This design was run with a modified .lib file in place of the original IHP SG13G2 PDK's. Gate delays, capacitances and power were changed (see the excerpt below), so these are not the results of the original IHP SG13G2. The PDK's .lef, .gds and wire RC files are unchanged.

### src/rtl/inbox_ctl.sv
// Inbox sequencing controller: buffers a loader list, then serves it word by word to the CPU.
// Optional replay of the committed list via `rewind`, enabled by defining INBOX_REWIND_EN.
module inbox_ctl #(
    parameter int DEPTH_LOG2 = 5,
    parameter int WIDTH      = 8
) (
    input  logic                  clk,
    input  logic                  rst,
    input  logic                  ld_valid,
    input  logic [WIDTH-1:0]      ld_data,
    input  logic                  ld_last,
    output logic                  ld_ready,
    input  logic                  rIn,
    output logic [WIDTH-1:0]      DIN,
    output logic                  empty,
    output logic [DEPTH_LOG2:0]   count,
    output logic                  overflow
`ifdef INBOX_REWIND_EN
    ,
    input  logic                  rewind
`endif
);

    localparam int DEPTH = 1 << DEPTH_LOG2;
    localparam logic [DEPTH_LOG2:0] FULL = (DEPTH_LOG2 + 1)'(DEPTH);

    localparam logic [0:0] LOAD  = 1'b0;
    localparam logic [0:0] SERVE = 1'b1;

    logic [0:0]            state;
    logic [DEPTH_LOG2:0]   wr_ptr;
    logic [DEPTH_LOG2:0]   rd_ptr;
    logic                  ovf_q;
    logic [WIDTH-1:0]      mem [DEPTH];

    always_comb begin
        ld_ready = (state == LOAD);
        empty    = (state == LOAD) || (rd_ptr == wr_ptr);
        DIN      = empty ? '0 : mem[rd_ptr[DEPTH_LOG2-1:0]];
        count    = (state == LOAD) ? wr_ptr : (wr_ptr - rd_ptr);
        overflow = ovf_q;
    end

    always_ff @(posedge clk) begin
        if (rst) begin
            state  <= LOAD;
            wr_ptr <= '0;
            rd_ptr <= '0;
            ovf_q  <= 1'b0;
        end else begin
            case (state)
                LOAD: begin
                    if (ld_valid) begin
                        if (wr_ptr != FULL) wr_ptr <= wr_ptr + 1'b1;
                        else                ovf_q  <= 1'b1;
                        // a dropped last word still commits the list
                        if (ld_last) begin
                            state  <= SERVE;
                            rd_ptr <= '0;
                        end
                    end
                end
                default: begin
                    // the reload-request word itself is taken next cycle in LOAD
                    if (empty && ld_valid) begin
                        state  <= LOAD;
                        wr_ptr <= '0;
                        rd_ptr <= '0;
                        ovf_q  <= 1'b0;
                    end
`ifdef INBOX_REWIND_EN
                    else if (rewind) begin
                        rd_ptr <= '0;
                    end
`endif
                    else if (rIn && !empty) begin
                        rd_ptr <= rd_ptr + 1'b1;
                    end
                end
            endcase
        end
    end

    always_ff @(posedge clk) begin
        if (!rst && state == LOAD && ld_valid && wr_ptr != FULL)
            mem[wr_ptr[DEPTH_LOG2-1:0]] <= ld_data;
    end

endmodule

### config.mk
export PLATFORM = ihp-sg13g2
export DESIGN_NAME = inbox_ctl
export DESIGN_NICKNAME = d
export VERILOG_FILES = /design/src/rtl/inbox_ctl.sv
export SDC_FILE = /design/constraint.sdc
export NUM_CORES = 1
export LEC_CHECK = 0
export BUFFER_PORTS_ARGS = -buffer_cell sg13g2_buf_1
export CORE_MARGIN = 20
export CORE_UTILIZATION = 60
export CTS_CLUSTER_DIAMETER = 40
export DETAILED_ROUTE_END_ITERATION = 7
export GPL_TIMING_DRIVEN = 0
export LIB_FILES = /design/modified/sg13g2_stdcell_typ_1p20V_25C.lib
export PLACE_DENSITY = 0.8
export RECOVER_POWER = 50
export SLEW_MARGIN = 20
export SYNTH_ARGS = -nofsm -noshare
export SYNTH_HDL_FRONTEND = slang
export SYNTH_SLANG_ARGS = --single-unit
### constraint.sdc
create_clock -name clk -period 3 [get_ports clk]
set_clock_uncertainty 0.05 [all_clocks]
set_input_delay 0.45 -clock clk [delete_from_list [all_inputs] [get_ports clk]]
set_output_delay 0.45 -clock clk [all_outputs]
set_load 0.02 [all_outputs]
### ihp-sg13g2_excerpts/config.mk
# From ihp-sg13g2/config.mk (excerpt)
# The design's config.mk overrides what is set with ?=.
export DONT_USE_CELLS += \
sg13g2_lgcp_1 \
sg13g2_sighold \
sg13g2_slgcp_1 \
sg13g2_dfrbp_2
export MIN_ROUTING_LAYER    ?= Metal2
export MAX_ROUTING_LAYER    ?= Metal5
### ihp-sg13g2_excerpts/tech.lef
# From ihp-sg13g2/lef/sg13g2_tech.lef (excerpt)
LAYER Metal2
  TYPE ROUTING ;
  DIRECTION VERTICAL ;
  PITCH 0.48 ;
  WIDTH 0.20 ;
END Metal2
LAYER Metal3
  TYPE ROUTING ;
  DIRECTION HORIZONTAL ;
  PITCH 0.42 ;
  WIDTH 0.20 ;
END Metal3
LAYER Metal4
  TYPE ROUTING ;
  DIRECTION VERTICAL ;
  PITCH 0.48 ;
  WIDTH 0.20 ;
END Metal4
LAYER Metal5
  TYPE ROUTING ;
  DIRECTION HORIZONTAL ;
  PITCH 0.42 ;
  WIDTH 0.20 ;
END Metal5
# From ihp-sg13g2/lef/sg13g2_stdcell.lef (excerpt)
SITE CoreSite
  CLASS CORE ;
  SIZE 0.48 BY 3.78 ;
END CoreSite
### ihp-sg13g2_excerpts/setRC.tcl
# From ihp-sg13g2/setRC.tcl (excerpt)
# kohm/um and pF/um, for estimates until the routed wires are extracted.
set_layer_rc -layer Metal2 -resistance 2.53519E-03 -capacitance 1.69121E-04
set_layer_rc -layer Metal3 -resistance 1.54329E-03 -capacitance 1.82832E-04
set_layer_rc -layer Metal4 -resistance 6.31424E-04 -capacitance 1.66454E-04
set_layer_rc -layer Metal5 -resistance 6.84051E-04 -capacitance 8.57431E-05
set_wire_rc -signal -resistance 2.07259E-03 -capacitance 1.73072E-04
set_wire_rc -clock -resistance 2.48603E-03 -capacitance 1.44812E-04
### ihp-sg13g2_excerpts/modified/cells.lib
/* modified .lib: these are not the original PDK's values */
/* Excerpt of the modified library that the flow read. Cells: for some kinds of gate, the type with
   the most instances after synthesis of run 1. It also covers part of the worst setup path after
   layout of run 1. Delay tables are given for some arcs of that path, cut to the rows and columns
   near its slews and loads. Of an arc's conditions, only those that set its delay on the path are
   kept. Further tables are examples, with their first few index points only. Other cells,
   attributes and tables are omitted. */
/* /design/modified/sg13g2_stdcell_typ_1p20V_25C.lib (modified) */
library (sg13g2_stdcell_typ_1p20V_25C) {
  delay_model : table_lookup;
  capacitive_load_unit (1,pf);
  leakage_power_unit : "1pW";
  time_unit : "1ns";
  voltage_unit : "1V";
  input_threshold_pct_fall : 50;
  input_threshold_pct_rise : 50;
  nom_voltage : 1.2;
  output_threshold_pct_fall : 50;
  output_threshold_pct_rise : 50;
  slew_lower_threshold_pct_fall : 20;
  slew_lower_threshold_pct_rise : 20;
  slew_upper_threshold_pct_fall : 80;
  slew_upper_threshold_pct_rise : 80;
  power_lut_template (POWER_7x7ds1) {
    variable_1 : input_transition_time;
    variable_2 : total_output_net_capacitance;
  }
  lu_table_template (TIMING_DELAY_7x7ds1) {
    variable_1 : input_net_transition;
    variable_2 : total_output_net_capacitance;
  }
  power_lut_template (passive_POWER_7x1ds1) {
    variable_1 : input_transition_time;
  }
  cell (sg13g2_a21oi_1) {
    area : 9.072;
    pin (Y) {
      direction : "output";
      function : "!((A1*A2)+B1)";
      timing () {
        related_pin : "A2";
        timing_sense : negative_unate;
        timing_type : combinational;
        cell_fall (TIMING_DELAY_7x7ds1) {
          index_1 ("0.0186, 0.0966");
          index_2 ("0.001, 0.0234");
          values ( \
            "0.0472245, 0.149302", \
            "0.0783272, 0.18963" \
          );
        }
      }
    }
    pin (A1) {
      direction : "input";
      capacitance : 0.0030742;
    }
    pin (A2) {
      direction : "input";
      capacitance : 0.00311048;
    }
    pin (B1) {
      direction : "input";
      capacitance : 0.00293586;
    }
  }
  cell (sg13g2_a22oi_1) {
    area : 10.8486;
    cell_leakage_power : 199.966;
    pin (Y) {
      direction : "output";
      function : "!((A1*A2)+(B1*B2))";
      timing () {
        related_pin : "A2";
        timing_sense : negative_unate;
        timing_type : combinational;
        when : "(A1 * B1)";
        cell_rise (TIMING_DELAY_7x7ds1) {
          index_1 ("0.0966, 0.174");
          index_2 ("0.001, 0.0234");
          values ( \
            "0.0987522, 0.244027", \
            "0.119066, 0.274653" \
          );
        }
      }
    }
    pin (A1) {
      direction : "input";
      capacitance : 0.00316568;
    }
    pin (A2) {
      direction : "input";
      capacitance : 0.0031576;
    }
    pin (B1) {
      direction : "input";
      capacitance : 0.00309863;
    }
    pin (B2) {
      direction : "input";
      capacitance : 0.0030757;
    }
  }
  cell (sg13g2_and2_1) {
    area : 9.072;
    cell_leakage_power : 187.15;
    pin (X) {
      direction : "output";
      function : "(A*B)";
      timing () {
        related_pin : "A";
        timing_sense : positive_unate;
        timing_type : combinational;
        cell_rise (TIMING_DELAY_7x7ds1) {
          index_1 ("0.0186, 0.0966, 0.174");
          index_2 ("0.001, 0.0234");
          values ( \
            "0.0503861, 0.102662", \
            "0.0748503, 0.127866", \
            "0.0909044, 0.144548" \
          );
        }
      }
    }
    pin (A) {
      direction : "input";
      capacitance : 0.0031782;
    }
    pin (B) {
      direction : "input";
      capacitance : 0.00317015;
    }
  }
  cell (sg13g2_buf_1) {
    area : 7.2576;
    cell_leakage_power : 151.134;
    pin (X) {
      direction : "output";
      function : "A";
      timing () {
        related_pin : "A";
        timing_sense : positive_unate;
        timing_type : combinational;
        cell_rise (TIMING_DELAY_7x7ds1) {
          index_1 ("0.0186, 0.0966, 0.174, 0.3294");
          index_2 ("0.001, 0.0234, 0.039, 0.0648");
          values ( \
            "0.0407547, 0.0945583, 0.130291, 0.189272", \
            "0.0680389, 0.122367, 0.158157, 0.217046", \
            "0.0851062, 0.140039, 0.175761, 0.234749", \
            "0.108985, 0.166217, 0.201873, 0.260594" \
          );
        }
      }
    }
    pin (A) {
      direction : "input";
      capacitance : 0.00278397;
    }
  }
  cell (sg13g2_buf_2) {
    area : 9.072;
    pin (X) {
      direction : "output";
      function : "A";
      timing () {
        related_pin : "A";
        timing_sense : positive_unate;
        timing_type : combinational;
        cell_rise (TIMING_DELAY_7x7ds1) {
          index_1 ("0.0186, 0.0966, 0.174");
          index_2 ("0.0468, 0.078");
          values ( \
            "0.103486, 0.139373", \
            "0.135073, 0.170921", \
            "0.156152, 0.192055" \
          );
        }
      }
    }
    pin (A) {
      direction : "input";
      capacitance : 0.00322169;
    }
  }
  cell (sg13g2_dfrbpq_1) {
    area : 48.9888;
    cell_leakage_power : 816.826;
    pin (Q) {
      direction : "output";
      function : "IQ";
      timing () {
        related_pin : "CLK";
        timing_sense : non_unate;
        timing_type : rising_edge;
        cell_rise (TIMING_DELAY_7x7ds1) {
          index_1 ("0.0186, 0.0966, 0.174");
          index_2 ("0.001, 0.0234");
          values ( \
            "0.192264, 0.272514", \
            "0.238476, 0.319433", \
            "0.270049, 0.350857" \
          );
        }
      }
    }
    pin (CLK) {
      direction : "input";
      capacitance : 0.00265889;
      internal_power () {
        rise_power (passive_POWER_7x1ds1) {
          index_1 ("0.0186, 0.0966");
          values ( \
            "0.00662808, 0.0063963" \
          );
        }
      }
    }
    pin (D) {
      direction : "input";
      capacitance : 0.00136284;
    }
    pin (RESET_B) {
      direction : "input";
      capacitance : 0.00488319;
    }
    ff (IQ,IQN) {
      clear : "RESET_B'";
      clocked_on : "CLK";
      next_state : "D";
    }
  }
  cell (sg13g2_inv_1) {
    area : 5.4432;
    cell_leakage_power : 116.556;
    pin (Y) {
      direction : "output";
      function : "!(A)";
      timing () {
        related_pin : "A";
        timing_sense : negative_unate;
        timing_type : combinational;
        cell_rise (TIMING_DELAY_7x7ds1) {
          index_1 ("0.0186, 0.0966, 0.174");
          index_2 ("0.001, 0.0234, 0.039");
          values ( \
            "0.020976, 0.0865948, 0.1307", \
            "0.0406301, 0.129927, 0.175789", \
            "0.0504485, 0.164251, 0.215462" \
          );
        }
      }
    }
    pin (A) {
      direction : "input";
      capacitance : 0.00246601;
    }
  }
  cell (sg13g2_mux2_1) {
    area : 18.144;
    cell_leakage_power : 613.384;
    pin (X) {
      direction : "output";
      function : "(!S*A0)+(S*A1)";
      timing () {
        related_pin : "A0";
        timing_sense : positive_unate;
        timing_type : combinational;
        cell_rise (TIMING_DELAY_7x7ds1) {
          index_1 ("0.0186, 0.0966, 0.174");
          index_2 ("0.001, 0.0234, 0.039");
          values ( \
            "0.0847611, 0.160528, 0.208152", \
            "0.122863, 0.198986, 0.246714", \
            "0.14879, 0.225872, 0.273753" \
          );
        }
      }
      internal_power () {
        related_pin : "S";
        rise_power (POWER_7x7ds1) {
          index_1 ("0.0186, 0.0966");
          index_2 ("0.001, 0.0234");
          values ( \
            "0.00762449, 0.00794419", \
            "0.00754776, 0.00785125" \
          );
        }
      }
    }
    pin (A0) {
      direction : "input";
      capacitance : 0.00250249;
    }
    pin (A1) {
      direction : "input";
      capacitance : 0.00259615;
    }
    pin (S) {
      direction : "input";
      capacitance : 0.00454528;
    }
  }
  cell (sg13g2_nand2b_1) {
    area : 9.072;
    cell_leakage_power : 168.49;
    pin (Y) {
      direction : "output";
      function : "!(!A_N*B)";
      timing () {
        related_pin : "A_N";
        timing_sense : positive_unate;
        timing_type : combinational;
        cell_rise (TIMING_DELAY_7x7ds1) {
          index_1 ("0.0186, 0.0966");
          index_2 ("0.001, 0.0234");
          values ( \
            "0.0609452, 0.137549", \
            "0.0999661, 0.177237" \
          );
        }
      }
    }
    pin (A_N) {
      direction : "input";
      capacitance : 0.00188343;
    }
    pin (B) {
      direction : "input";
      capacitance : 0.00254131;
    }
  }
  cell (sg13g2_nor2_1) {
    area : 7.2576;
    cell_leakage_power : 168.335;
    pin (Y) {
      direction : "output";
      function : "!(A+B)";
    }
    pin (A) {
      direction : "input";
      capacitance : 0.00325353;
    }
    pin (B) {
      direction : "input";
      capacitance : 0.00312339;
    }
  }
  cell (sg13g2_nor4_1) {
    area : 10.8864;
    pin (Y) {
      direction : "output";
      function : "!(A+B+C+D)";
      timing () {
        related_pin : "C";
        timing_sense : negative_unate;
        timing_type : combinational;
        cell_rise (TIMING_DELAY_7x7ds1) {
          index_1 ("0.0186, 0.0966, 0.174");
          index_2 ("0.001, 0.0234, 0.039");
          values ( \
            "0.083963, 0.313511, 0.47116", \
            "0.104547, 0.335733, 0.493927", \
            "0.11915, 0.356786, 0.515104" \
          );
        }
      }
    }
    pin (A) {
      direction : "input";
      capacitance : 0.00319582;
    }
    pin (B) {
      direction : "input";
      capacitance : 0.00321321;
    }
    pin (C) {
      direction : "input";
      capacitance : 0.00318039;
    }
    pin (D) {
      direction : "input";
      capacitance : 0.00303087;
    }
  }
  cell (sg13g2_o21ai_1) {
    area : 9.072;
    cell_leakage_power : 179.829;
    pin (Y) {
      direction : "output";
      function : "!((A1+A2)*B1)";
      timing () {
        related_pin : "A1";
        timing_sense : negative_unate;
        timing_type : combinational;
        cell_fall (TIMING_DELAY_7x7ds1) {
          index_1 ("0.174, 0.3294");
          index_2 ("0.001, 0.0234");
          values ( \
            "0.107863, 0.247558", \
            "0.133764, 0.305459" \
          );
        }
      }
      internal_power () {
        related_pin : "B1";
        rise_power (POWER_7x7ds1) {
          index_1 ("0.0186, 0.0966, 0.174");
          index_2 ("0.001, 0.0234");
          values ( \
            "0.0009839, 0.00128227", \
            "0.000894797, 0.00114514", \
            "0.000980941, 0.0010611" \
          );
        }
      }
    }
    pin (A1) {
      direction : "input";
      capacitance : 0.00421444;
    }
    pin (A2) {
      direction : "input";
      capacitance : 0.00417575;
    }
    pin (B1) {
      direction : "input";
      capacitance : 0.00401204;
    }
  }
  cell (sg13g2_or3_1) {
    area : 12.7008;
    cell_leakage_power : 171.911;
    pin (X) {
      direction : "output";
      function : "(A+B+C)";
      timing () {
        related_pin : "A";
        timing_sense : positive_unate;
        timing_type : combinational;
        cell_rise (TIMING_DELAY_7x7ds1) {
          index_1 ("0.0186, 0.0966, 0.174");
          index_2 ("0.001, 0.0234");
          values ( \
            "0.0613286, 0.125587", \
            "0.10017, 0.164803", \
            "0.126577, 0.192248" \
          );
        }
      }
    }
    pin (A) {
      direction : "input";
      capacitance : 0.00321685;
    }
    pin (B) {
      direction : "input";
      capacitance : 0.00313426;
    }
    pin (C) {
      direction : "input";
      capacitance : 0.00297982;
    }
  }
  cell (sg13g2_tiehi) {
    area : 7.2576;
    cell_leakage_power : 127.745;
    pin (L_HI) {
      direction : "output";
      function : "1";
    }
  }
  cell (sg13g2_xnor2_1) {
    area : 14.5152;
    cell_leakage_power : 336.947;
    pin (Y) {
      direction : "output";
      function : "!(A^B)";
      timing () {
        related_pin : "A";
        timing_sense : non_unate;
        timing_type : combinational;
        cell_rise (TIMING_DELAY_7x7ds1) {
          index_1 ("0.0186, 0.0966, 0.174");
          index_2 ("0.001, 0.0234, 0.039");
          values ( \
            "0.0582038, 0.199464, 0.295691", \
            "0.0876734, 0.233884, 0.330501", \
            "0.105981, 0.263613, 0.361064" \
          );
        }
      }
    }
    pin (A) {
      direction : "input";
      capacitance : 0.00590288;
    }
    pin (B) {
      direction : "input";
      capacitance : 0.00534273;
    }
  }
}
# results with the modified .lib
=== Word-level counts from Yosys, hierarchy flattened ===
Memories as Yosys holds them, arrays and structs flattened. A register that Yosys moved wholly into a read port is not among the register bits.
Cells that the tools add are included.

* Bitwise logic cells: 1
* Reductions and logical operators: 14
* Muxes and demuxes: 23
* Eq/ne operators: 5
* Add/sub/neg operators: 3

{| class="wikitable"
|+ Operators by type and width
! kind !! count
|-
| two-way mux 6 bit || 10
|-
| adder 6 x 1 -> 6 bit, second input constant || 2
|-
| two-way mux 1 bit || 10
|-
| two-way mux 5 bit || 2
|-
| AND reduction 3 bit || 3
|-
| two-way mux 8 bit || 1
|-
| equality test 6 bit || 1
|-
| != test 6 bit, second input constant || 1
|-
| nonzero test 2 bit || 3
|-
| subtractor 6 bit || 1
|-
| logical AND 1 bit || 5
|-
| != test 3 x 1 -> 1 bit, second input constant || 1
|-
| logical NOT 1 bit || 2
|-
| != test 2 x 1 -> 1 bit, second input constant || 1
|-
| != test 2 bit, second input constant || 1
|-
| logical OR 1 bit || 1
|-
| inverter 1 bit || 1
|}

* Output and inout port bits: 17
* Memory bits (writable): 256
* Bits of input ports: 13
* Memories: 1
* Bits in registers: 14
* Logic and storage cells: 51

{| class="wikitable"
|+ Memory list
! name !! words !! bits a word !! read ports !! clocked after memory_dff !! write ports !! RTL line !! text
|-
| mem || 32 || 8 || 1 || 1 || 1 || 34 || <nowiki>logic [WIDTH-1:0] mem [DEPTH];</nowiki>
|}

=== Logic depth before layout (Yosys ltp) ===
Gate-level depths: netlist of run 1.

* Depth after elaboration: 9
* Depth in mapped cells: 8
* Depth with buffers taken out: 6

=== Least setup slack after synthesis of run 1 ===
No wires, ideal clock.

* Path type: reg2out
* From: register with a tool-made name
* To: output port DIN[5]
* Data required time: 2500 ps
* Setup slack: 1167 ps
* Path buffers: 4
* Stages on the path, launching flop included: 9
* Arrival time: 1333 ps
* Cells stage by stage: dfrbpq_1 buf_1 buf_1 buf_1 buf_1 o21ai_1 a22oi_1 a21oi_1 nor4_1

{| class="wikitable"
|+ RTL lines
! element !! RTL line !! text
|-
| end: declaration || 14 || <nowiki>output logic [WIDTH-1:0] DIN,</nowiki>
|}

=== Cells and area after synthesis of run 1, for the excerpt's cell types ===
{| class="wikitable"
|+ Instances and area
! cell !! count !! area of all instances (µm²)
|-
| dfrbpq_1 || 275 || 13471.9
|-
| mux2_1 || 258 || 4681.2
|-
| buf_1 || 112 || 812.9
|-
| o21ai_1 || 91 || 825.6
|-
| nand2b_1 || 90 || 816.5
|-
| nor2_1 || 42 || 304.8
|-
| a22oi_1 || 32 || 347.2
|-
| a21oi_1 || 27 || 244.9
|-
| xnor2_1 || 15 || 217.7
|-
| inv_1 || 14 || 76.2
|-
| nor4_1 || 8 || 87.1
|-
| buf_2 || 5 || 45.4
|-
| and2_1 || 4 || 36.3
|-
| or3_1 || 3 || 38.1
|-
| tiehi || 1 || 7.3
|-
| other types (16) || 121 || 2280.7
|-
| total || 1098 || 24293.6
|}

=== Worst setup path after layout of run 1, arc by arc ===
Extracted parasitics: loads include the wires, and delays are computed at the effective capacitance, not at the whole load.

* Path type: reg2out
* Launch clock arrival: 0.2638 ns

{| class="wikitable"
|+ Arcs
! cell !! pins !! transitions !! input wire delay (ns) !! slew at the input (ns) !! fanout !! output load (pF) !! arc delay (ns)
|-
| dfrbpq_1 || CLK -> Q || rise -> rise || 0.0000 || 0.0200 || 1 || 0.0036 || 0.2022
|-
| buf_1 || A -> X || rise -> rise || 0.0000 || 0.0324 || 7 || 0.0489 || 0.1572
|-
| buf_1 || A -> X || rise -> rise || 0.0010 || 0.1672 || 3 || 0.0314 || 0.1561
|-
| buf_2 || A -> X || rise -> rise || 0.0009 || 0.1101 || 8 || 0.0591 || 0.1521
|-
| buf_1 || A -> X || rise -> rise || 0.0006 || 0.1043 || 3 || 0.0357 || 0.1518
|-
| buf_2 || A -> X || rise -> rise || 0.0002 || 0.1241 || 8 || 0.0700 || 0.1678
|-
| buf_1 || A -> X || rise -> rise || 0.0023 || 0.1218 || 3 || 0.0155 || 0.1088
|-
| buf_1 || A -> X || rise -> rise || 0.0001 || 0.0595 || 8 || 0.0577 || 0.1872
|-
| o21ai_1 || A1 -> Y || rise -> fall || 0.0007 || 0.1962 || 1 || 0.0148 || 0.2003
|-
| a22oi_1 || A2 -> Y || fall -> rise || 0.0004 || 0.1439 || 1 || 0.0041 || 0.1321
|-
| a21oi_1 || A2 -> Y || rise -> fall || 0.0000 || 0.0865 || 1 || 0.0086 || 0.1119
|-
| nor4_1 || C -> Y || fall -> rise || 0.0001 || 0.0867 || 1 || 0.0084 || 0.1780
|-
| buf_1 || A -> X || rise -> rise || 0.0001 || 0.1690 || 1 || 0.0238 || 0.1395
|}

* Arrival time: 2.3155 ns
* Data required time: 2.5000 ns
* Setup slack: 0.1845 ns

# results with the modified .lib
==> results of run 1 <==
## layout make-up
| cell class | instances | area (sq um) |
|---|---|---|
| buffer | 122 | 1010 |
| fill | 1541 | 9640 |
| clock buffer | 75 | 2720 |
| inverter | 14 | 76.2 |
| tie | 275 | 2000 |
| multi-input combinational | 686 | 9740 |
| timing repair buffer | 85 | 630 |
| sequential | 275 | 13500 |
| clock inverter | 15 | 156 |
## worst paths after layout
check,from,end,cells past startpoint
worst min register to register,overflow,overflow,2
worst max-delay path,flop,DIN[2],12
worst min-delay path,rst,wr_ptr[1],2
worst max register to register,wr_ptr[4],wr_ptr[2],10
## power groups by stage
stage | sequential, uW | combinational (uW) | clock [uW]
floorplan | 3140 | 251 | 0
global route | 3150 | 413 | 3760
finish | 3140 | 379 | 3610
detailed placement | 3160 | 365 | 0
CTS | 3140 | 368 | 3620
global placement | 3150 | 340 | 0
## Yosys cell counts (all sizes together)
cell / instances / area, sq um
nand2: 22 / 163
xnor2: 15 / 218
tiehi: 1 / 7.26
nand3: 17 / 154
a21o: 4 / 50.8
inv: 14 / 76.2
a21oi: 27 / 245
nand2b: 90 / 816
mux4: 36 / 1370
or3: 3 / 38.1
mux2: 258 / 4680
o21ai: 91 / 826
nand4: 5 / 54.4
nand3b: 3 / 38.1
dfrbpq: 275 / 13500
nor4: 8 / 87.1
xor2: 3 / 43.5
a221oi: 1 / 14.5
and3: 3 / 38.1
nor2b: 14 / 127
nor2: 42 / 305
a22oi: 32 / 347
nor3: 5 / 45.4
or2: 3 / 27.2
and2: 4 / 36.3
buf: 122 / 1010
## layout by cell type (no fill, tap or decap), types with 5 or more instances in the layout
cell type,n
o21ai_1,91
a21oi_1,27
nand2_1,21
buf_2,11
tiehi,275
a22oi_1,32
buf_1,197
nor3_1,5
buf_16,50
nand2b_1,90
nor2b_1,14
mux4_1,36
buf_8,23
xnor2_1,15
mux2_1,258
nor4_1,7
nor2_1,42
nand3_1,17
inv_4,7
dfrbpq_1,275
inv_2,6
nand4_1,5
inv_1,14
## cells by family (layout without fill, tap and decap cells)
logic type / Yosys count / in the layout / share of synthesized area [%]
muxes: 294 / 294 / 24.9
and+or+nand+nor: 219 / 219 / 7.95
AOI/OAI and AO/OA: 155 / 155 / 6.10
other: 1 / 275 / 0.0299
DFF: 275 / 275 / 55.5
buffers and inverters: 136 / 311 / 4.47
xor gates and xnor gates: 18 / 18 / 1.08
## sequential cells by signal (all words and copies together), names as in the netlist, named ones only
| register | flops |
|---|---|
| state | 1 |
| wr_ptr | 6 |
| overflow | 1 |
| mem | 256 |
| rd_ptr | 6 |
## worst max-delay path: stages (launching register included)
cell and delay, ps:
dfrbpq_1 200, buf_1 160, buf_1 160, buf_2 150
buf_1 150, buf_2 170, buf_1 110, buf_1 190
o21ai_1 200, a22oi_1 130, a21oi_1 110, nor4_1 180
buf_1 140
## layer usage
layer	wire length, um	track usage, %	part of all wire, %
Metal2	25500	28.9	51
Metal3	21100	17.2	42
Metal4	3310	0.824	6.6
Metal5	16	0	0.032
## metrics by stage
step	total power, uW	util, %	instances	setup WS [ps]
global route	7320	75.5	1547	30.1
floorplan	3390	-	1372	1170
global placement	3490	67.0	1392	523
detailed placement	3520	68.2	1457	285
finish	7120	75.5	1547	184
CTS	7120	75.5	1547	26.2
## repair_timing
item | CTS | global route
setup endpoints to repair | 4 | 7
pin swaps | 0 | 2
gates resized for setup | 2 | 6
==> qor.csv, run 1 <==
metric,value,unit
DR vias,9566,
Seq pwr share,44.0,%
global-route wire length before repair,74600,um
initial antenna violation count,0,
Int Pwr,5490,uW
Placed Area,26900,sq um
starting density of the core,61.6,%
core area,39400,sq um
switching share of power,23.0,%
H-tree Lvls,3,
setup violators final,0,
total track usage,11.4,%
CP Class,flop to output pin,
share of cells above drive strength 1,6.59,%
largest net degree at the start of global routing,9,
Avg Inst Size Synth,22.1,sq um
clk root buf,buf_8,
unrepaired setup endpoints after global routing,false,
clk sinks,275,
clock buffer depth,3,
worst-skew pair later-pin latency,270,ps
Nets,1529,
diode count,0,
cell area after layout,29800,sq um
total CTS buffers,57,
GPL Wtd Cong,0.511,
final wirelength,50000,um
Yosys reg bits,275,
Net Sw Power,1640,uW
CTS tree,built,
fin crit period,2820,ps
Critical Path End Type,output pin,
Max Cap Violations,0,
Clk pwr share,50.7,%
Ys Warns,1,
Synth cell types,31,
Wirelength per Cell,32.3,um
final hold violations,0,
worst hold path class,primary input to flop,
setup TNS,0,ps
cells after synthesis,1098,
sequential share of the synthesized area,55.5,%
Post-Syn Area,24300,sq um
clk slew on worst S/H paths,20,ps
Leakage,1.62,uW
die footprint,58200,sq um
final period utilization,93.9,%
PD cells,239,nW/um^2
synth-to-layout area growth,22.6,%
1st-pass router iterations,5,
die width,241,um
Die Y,241,um
post-DP HPWL,38600,um
Post-CTS Setup Bufs,0,
crit path DAT,2320,ps
total grt overflow,0,
relative slew slack,85.3,%
DRC,0,
flop2flop setup slack,980,ps
hold_buf cts,0,
vias per cell,6.18,
tap cells,0,
CP required,2500,ps
Worst setup SP type,flop,
vias in the first global route,9757,
Comb pwr share,5.3,%
IO Pins,30,
Site Rows,52,
max-fanout violation count,0,
initial DRC count,624,
Max Slew Vio Count,0,
worst-path fanout max,8,
Max rail drop VDD,4.82,mV
Routed Antenna Nets,0,
hold slack,272,ps
Worst Tran Pin Value,370,ps
PortBufs,20,
FMAX,355,MHz
status,"complete, no violations",
(Power assumes the default switching activity.)
==> run 2: changes to the inputs <==
==> constraint.sdc (replaced) <==
create_clock -name clk -period 2.9 [get_ports clk]
set_clock_uncertainty 0.05 [all_clocks]
set_input_delay 0.435 -clock clk [delete_from_list [all_inputs] [get_ports clk]]
set_output_delay 0.435 -clock clk [all_outputs]
set_load 0.02 [all_outputs]
# results with the modified .lib
==> run 2 against run 1 <==
Wire length hardly changed; cell area hardly changed; worst hold slack worse by 15 ps; critical endpoint unchanged; largest cell class unchanged; largest power group unchanged; highest routed layer unchanged.
==> qor.csv, run 2 (synthesized netlist as in run 1, its figures left out) <==
metric,value,unit,change
status,"complete, no violations",,
share of cells above drive strength 1,6.79,%,+0.19 points
final period utilization,94.2,%,
Comb pwr share,5.3,%,about the same
switching share of power,23.0,%,+0.045 points
hold slack,258,ps,-14.6 ps
final hold violations,0,,unchanged
diode count,0,,unchanged
PD cells,247,nW/um^2,+3.5%
vias per cell,6.17,,-0.27%
CTS tree,built,,
Die Y,241,um,unchanged
clk slew on worst S/H paths,20,ps,about the same
cell mode on critical path,buf_1,,
tap cells,0,,unchanged
worst path bufs/invs,8,,unchanged
Max rail drop VDD,4.99,mV,+3.6%
Worst setup SP type,flop,,
total CTS buffers,57,,unchanged
WHS Endpoint,wr_ptr[1],,
Nets,1529,,unchanged
Reg2Reg Depth,10,,unchanged
final wirelength,49900,um,about the same
Worst Tran Pin Value,375,ps,+4.99 ps
slowest library cell on the worst path,dfrbpq_1,,
total track usage,11.4,%,about the same
cell family with most CP delay,buffers and inverters,,
PortBufs,20,,unchanged
relative slew slack,85.1,%,-0.20 points
CP Cell Sequence,buf_1 > buf_1 > buf_2 > buf_1 > buf_2 > buf_1 > buf_2 > o21ai_1 > a22oi_1 > a21oi_1 > nor4_1 > buf_1,,
1st-pass router iterations,5,,unchanged
worst-path fanout max,8,,unchanged
global-route wire length before repair,74600,um,about the same
Net Sw Power,1700,uW,+3.7%
unrepaired setup endpoints after global routing,false,,
Worst R2R End,wr_ptr[2],,
DR vias,9540,,-0.27%
Wirelength per Cell,32.3,um,about the same
DRC,0,,unchanged
Design Power,7370,uW,+3.5%
worst hold path class,primary input to flop,,
initial antenna violation count,0,,unchanged
die footprint,58200,sq um,unchanged
worst r2r src,wr_ptr[4],,
die width,241,um,unchanged
H-tree Lvls,3,,unchanged
CP required,2410,ps,-90 ps
Critical Path End Type,output pin,,
Metal3 routed WL,21000,um,-0.34%
clk sinks,275,,unchanged
cell area after layout,29800,sq um,about the same
CP Class,flop to output pin,,
starting density of the core,61.6,%,unchanged
Max Slew Vio Count,0,,unchanged
max-fanout violation count,0,,unchanged
clk root buf,buf_8,,
Int Pwr,5670,uW,+3.5%
layout filler cell count,1539,,-0.13%
Max Cap Violations,0,,unchanged
total grt overflow,0,,unchanged
Metal4 wire length,3370,um,+2.0%
core area,39400,sq um,unchanged
Site Rows,52,,unchanged
Routed Antenna Nets,0,,unchanged
Placed Area,26900,sq um,unchanged
Post-CTS Setup Bufs,0,,unchanged
GPL Wtd Cong,0.511,,unchanged
max reg flops,256,,unchanged
Seq pwr share,44.0,%,about the same
flop2flop setup slack,890,ps,-90 ps
largest net degree at the start of global routing,9,,unchanged
IO Pins,30,,unchanged
Min-Delay Startpoint,rst,,
synth-to-layout area growth,22.7,%,about the same
worst-skew pair later-pin latency,270,ps,about the same
clock buffer depth,3,,unchanged
crit path DAT,2250,ps,-70 ps
vias in the first global route,9757,,unchanged
Clk pwr share,50.7,%,about the same
post-DP HPWL,38600,um,unchanged
"commonest non-fill, non-tap cells in the layout","dfrbpq_1 (275), tiehi (275), mux2_1 (258)",,
"Largest stage delay, worst path",200,ps,about the same
fin crit period,2730,ps,
setup violators final,0,,unchanged
Leakage,1.62,uW,about the same
Hold Path Stages,2,,unchanged
setup TNS,0,ps,unchanged
FMAX,366,MHz,
initial DRC count,619,,-0.80%
Metal2 WL,25500,um,-0.18%
[run 2: changes by cell type in the layout (fill, tap and decap cells not counted)]
| cell | change |
|---|---|
| buf_1 | -3 |
| buf_2 | +3 |
[run 2: area by class of cell]
type	count	area, sq um	share of cell area, %
clock inverters	15	156	0.524
multi-input cells	686	9740	32.7
plain buffers	122	1010	3.39
tie cells	275	2000	6.70
inverters	14	76.2	0.256
repair buffers	85	635	2.13
clock buffers	75	2720	9.11
flip-flops and latches	275	13500	45.2
[run 2: how the worst max path moves through the flow]
| stage | startpoint | to | slack [ps] | cells past startpoint |
|---|---|---|---|---|
| 2_1_floorplan | flop | DIN[5] | 1080 | 8 |
| 3_3_place_gp | flop | DIN[1] | 440 | 8 |
| 3_5_place_dp | flop | DIN[0] | 200 | 12 |
| 4_1_cts | flop | DIN[1] | 40 | 9 |
| 5_1_grt | flop | DIN[1] | 4 | 10 |
| 6_report | flop | DIN[2] | 170 | 12 |
[run 2: routing by layer]
metal   part of all wire, %  GRT usage (%)  vias up
Metal1                    -              -     4716
Metal2                   51           28.9     4430
Metal3                   42           17.2      388
Metal4                  6.8          0.824        6
Metal5                0.084              0        -
[run 2: power groups by stage]
stage / clock, uW / sequential [uW] / combinational [uW]
2_1_floorplan: 0 / 3250 / 260
3_5_place_dp: 0 / 3260 / 377
6_report: 3740 / 3240 / 392
4_1_cts: 3750 / 3240 / 380
3_3_place_gp: 0 / 3260 / 351
5_1_grt: 3890 / 3250 / 428
[run 2: through the flow]
| stage | worst slack (ps) | utilization, % | cells |
|---|---|---|---|
| 5_1_grt | 4.05 | 75.6 | 1547 |
| 6_report | 168 | 75.6 | 1547 |
| 3_3_place_gp | 438 | 67.0 | 1392 |
| 4_1_cts | 36.0 | 75.5 | 1547 |
| 2_1_floorplan | 1080 | - | 1372 |
| 3_5_place_dp | 200 | 68.2 | 1457 |
[run 2: what timing repair did]
| action | 4_1_cts | 5_1_grt |
|---|---|---|
| pin swaps | 0 | 1 |
| resized for setup | 4 | 7 |
| hold endpoints to repair | 0 | 0 |
| setup endpoints to repair | 7 | 7 |
| hold buffers | 0 | 0 |
==> run 3: changes to the inputs <==
--- a/config.mk
+++ b/config.mk
@@ -5,11 +5,12 @@
 export SDC_FILE = /design/constraint.sdc
 export NUM_CORES = 1
 export LEC_CHECK = 0
-export BUFFER_PORTS_ARGS = -buffer_cell sg13g2_buf_1
+export ABC_CLOCK_PERIOD_IN_PS = 2900
 export CORE_MARGIN = 20
 export CORE_UTILIZATION = 60
 export CTS_CLUSTER_DIAMETER = 40
 export DETAILED_ROUTE_END_ITERATION = 7
+export DONT_BUFFER_PORTS = 1
 export GPL_TIMING_DRIVEN = 0
 export LIB_FILES = /design/modified/sg13g2_stdcell_typ_1p20V_25C.lib
 export PLACE_DENSITY = 0.8
# results with the modified .lib
==> run 3 against run 2 <==
Largest cell class unchanged; non-clock buffer count shrank 20; register-to-register slack lost 140 ps; worst hold slack lost 13 ps.
==> qor.csv, run 3 (synthesized netlist as in run 1, its figures left out) <==
metric,value,unit,change
Int Pwr,6010,uW,+5.9%
total grt overflow,0,,unchanged
clk root buf,buf_8,,
worst-path fanout max,8,,unchanged
Nets,1512,,-1.1%
Clk pwr share,53.7,%,+3.0 points
Worst Tran Pin Value,601,ps,+227 ps
vias per cell,6.22,,+0.88%
PortBufs,0,,-100%
initial DRC count,613,,-0.97%
"Largest stage delay, worst path",520,ps,+320 ps
hold_buf cts,0,,unchanged
worst r2r src,wr_ptr[4],,
setup TNS,0,ps,unchanged
FMAX,364,MHz,-0.58%
total track usage,11.7,%,+0.33 points
H-tree Lvls,3,,unchanged
cell mode on critical path,buf_1,,
Die Y,241,um,unchanged
PD cells,261,nW/um^2,+5.4%
Leakage,1.61,uW,-0.78%
final wirelength,51700,um,+3.5%
status,"complete, no violations",,
DRC,0,,unchanged
max reg flops,256,,unchanged
IO Pins,30,,unchanged
die footprint,58200,sq um,unchanged
setup violators final,0,,unchanged
unrepaired setup endpoints after global routing,false,,
GPL Wtd Cong,0.500,,-2.0%
relative slew slack,76.0,%,-9.0 points
starting density of the core,61.6,%,unchanged
DR vias,9599,,+0.62%
synth-to-layout area growth,24.1,%,
global-route wire length before repair,76500,um,+2.6%
diode count,0,,unchanged
Seq pwr share,41.3,%,-2.7 points
clock buffer depth,3,,unchanged
Worst setup SP type,flop,,
switching share of power,23.6,%,+0.59 points
Post-CTS Setup Bufs,0,,unchanged
final period utilization,94.7,%,+0.55 points
worst hold path class,primary input to flop,,
CP Cell Sequence,buf_1 > buf_1 > buf_2 > buf_2 > buf_1 > mux4_1 > nand2b_1 > o21ai_1 > a221oi_1,,
Max Cap Violations,0,,unchanged
Min-Delay Startpoint,rst,,
share of cells above drive strength 1,8.23,%,+1.4 points
CTS tree,built,,
1st-pass router iterations,5,,unchanged
Net Sw Power,1860,uW,+9.4%
slowest library cell on the worst path,a221oi_1,,
CP required,2410,ps,about the same
vias in the first global route,9783,,+0.27%
worst-skew pair later-pin latency,280,ps,about the same
fin crit period,2750,ps,+15.9 ps
worst path bufs/invs,5,,-3
Max Slew Vio Count,0,,unchanged
pre-CTS setup slack,138,ps,-61.5 ps
clk sinks,275,,unchanged
"commonest non-fill, non-tap cells in the layout","dfrbpq_1 (275), tiehi (275), mux2_1 (258)",,
max-fanout violation count,0,,unchanged
Routed Antenna Nets,0,,unchanged
Comb pwr share,5.0,%,-0.3 points
hold slack,245,ps,-12.6 ps
cell family with most CP delay,buffers and inverters,,
Design Power,7870,uW,+6.7%
Site Rows,52,,unchanged
post-DP HPWL,39000,um,+0.96%
final hold violations,0,,unchanged
largest net degree at the start of global routing,9,,unchanged
initial antenna violation count,0,,unchanged
clk slew on worst S/H paths,20,ps,about the same
Max rail drop VDD,5.05,mV,+1.1%
die width,241,um,unchanged
Wirelength per Cell,33.5,um,+3.8%
core area,39400,sq um,unchanged
crit path DAT,2260,ps,about the same
total CTS buffers,60,,+5.3%
min setup slack post-route,153,ps,-15.9 ps
tap cells,0,,unchanged
CP Class,flop to output pin,,
Critical Path End Type,output pin,,
-- run 3: worst paths after layout --
| path | to | depth (start not counted) | slack [ps] |
|---|---|---|---|
| max reg2reg | wr_ptr[2] | 10 | 750 |
| min | wr_ptr[0] | 2 | 250 |
| max | DIN[1] | 9 | 150 |
| min reg2reg | mem[13][0] | 1 | 320 |
-- run 3: layout make-up --
class                   count  area, sq um
flip-flops and latches    275        13500
multi-input cells         686         9790
fillers                  1468         9280
clock buffers              84         3100
tie cells                 275         2000
plain buffers             122         1010
repair buffers             65          490
clock inverters            22          214
inverters                  14         76.2
-- run 3: power by group through the flow --
stage	Sequential [uW]	Clock (uW)	Combinational (uW)
final	3250	4220	395
after global routing	3250	4370	430
after CTS	3250	4220	379
after detailed placement	3260	0	369
after global placement	3260	0	344
after floorplan	3250	0	260
-- run 3: metrics by stage --
| stage | util (%) | instances | cell area [sq um] |
|---|---|---|---|
| 5_1_grt | 76.5 | 1543 | 30200 |
| 6_report | 76.5 | 1543 | 30200 |
| 2_1_floorplan | - | 1372 | 26300 |
| 3_5_place_dp | 67.8 | 1437 | 26800 |
| 3_3_place_gp | 66.6 | 1372 | 26300 |
| 4_1_cts | 76.4 | 1543 | 30100 |
-- run 3: per-layer routing --
layer   vias up  wire, um  part of all wire [%]  GRT usage, %
Metal1     4708         -                     -             -
Metal2     4501     26800                    52          29.9
Metal3      384     21400                    41          17.2
Metal4        6      3510                   6.8          1.28
Metal5        -        34                 0.066             0
-- run 3: what timing repair did --
| item | 4_1_cts | 5_1_grt |
|---|---|---|
| gates resized for setup | 10 | 7 |
| pin swaps | 1 | 4 |
| cloned | 0 | 0 |
| setup endpoints to repair | 7 | 7 |
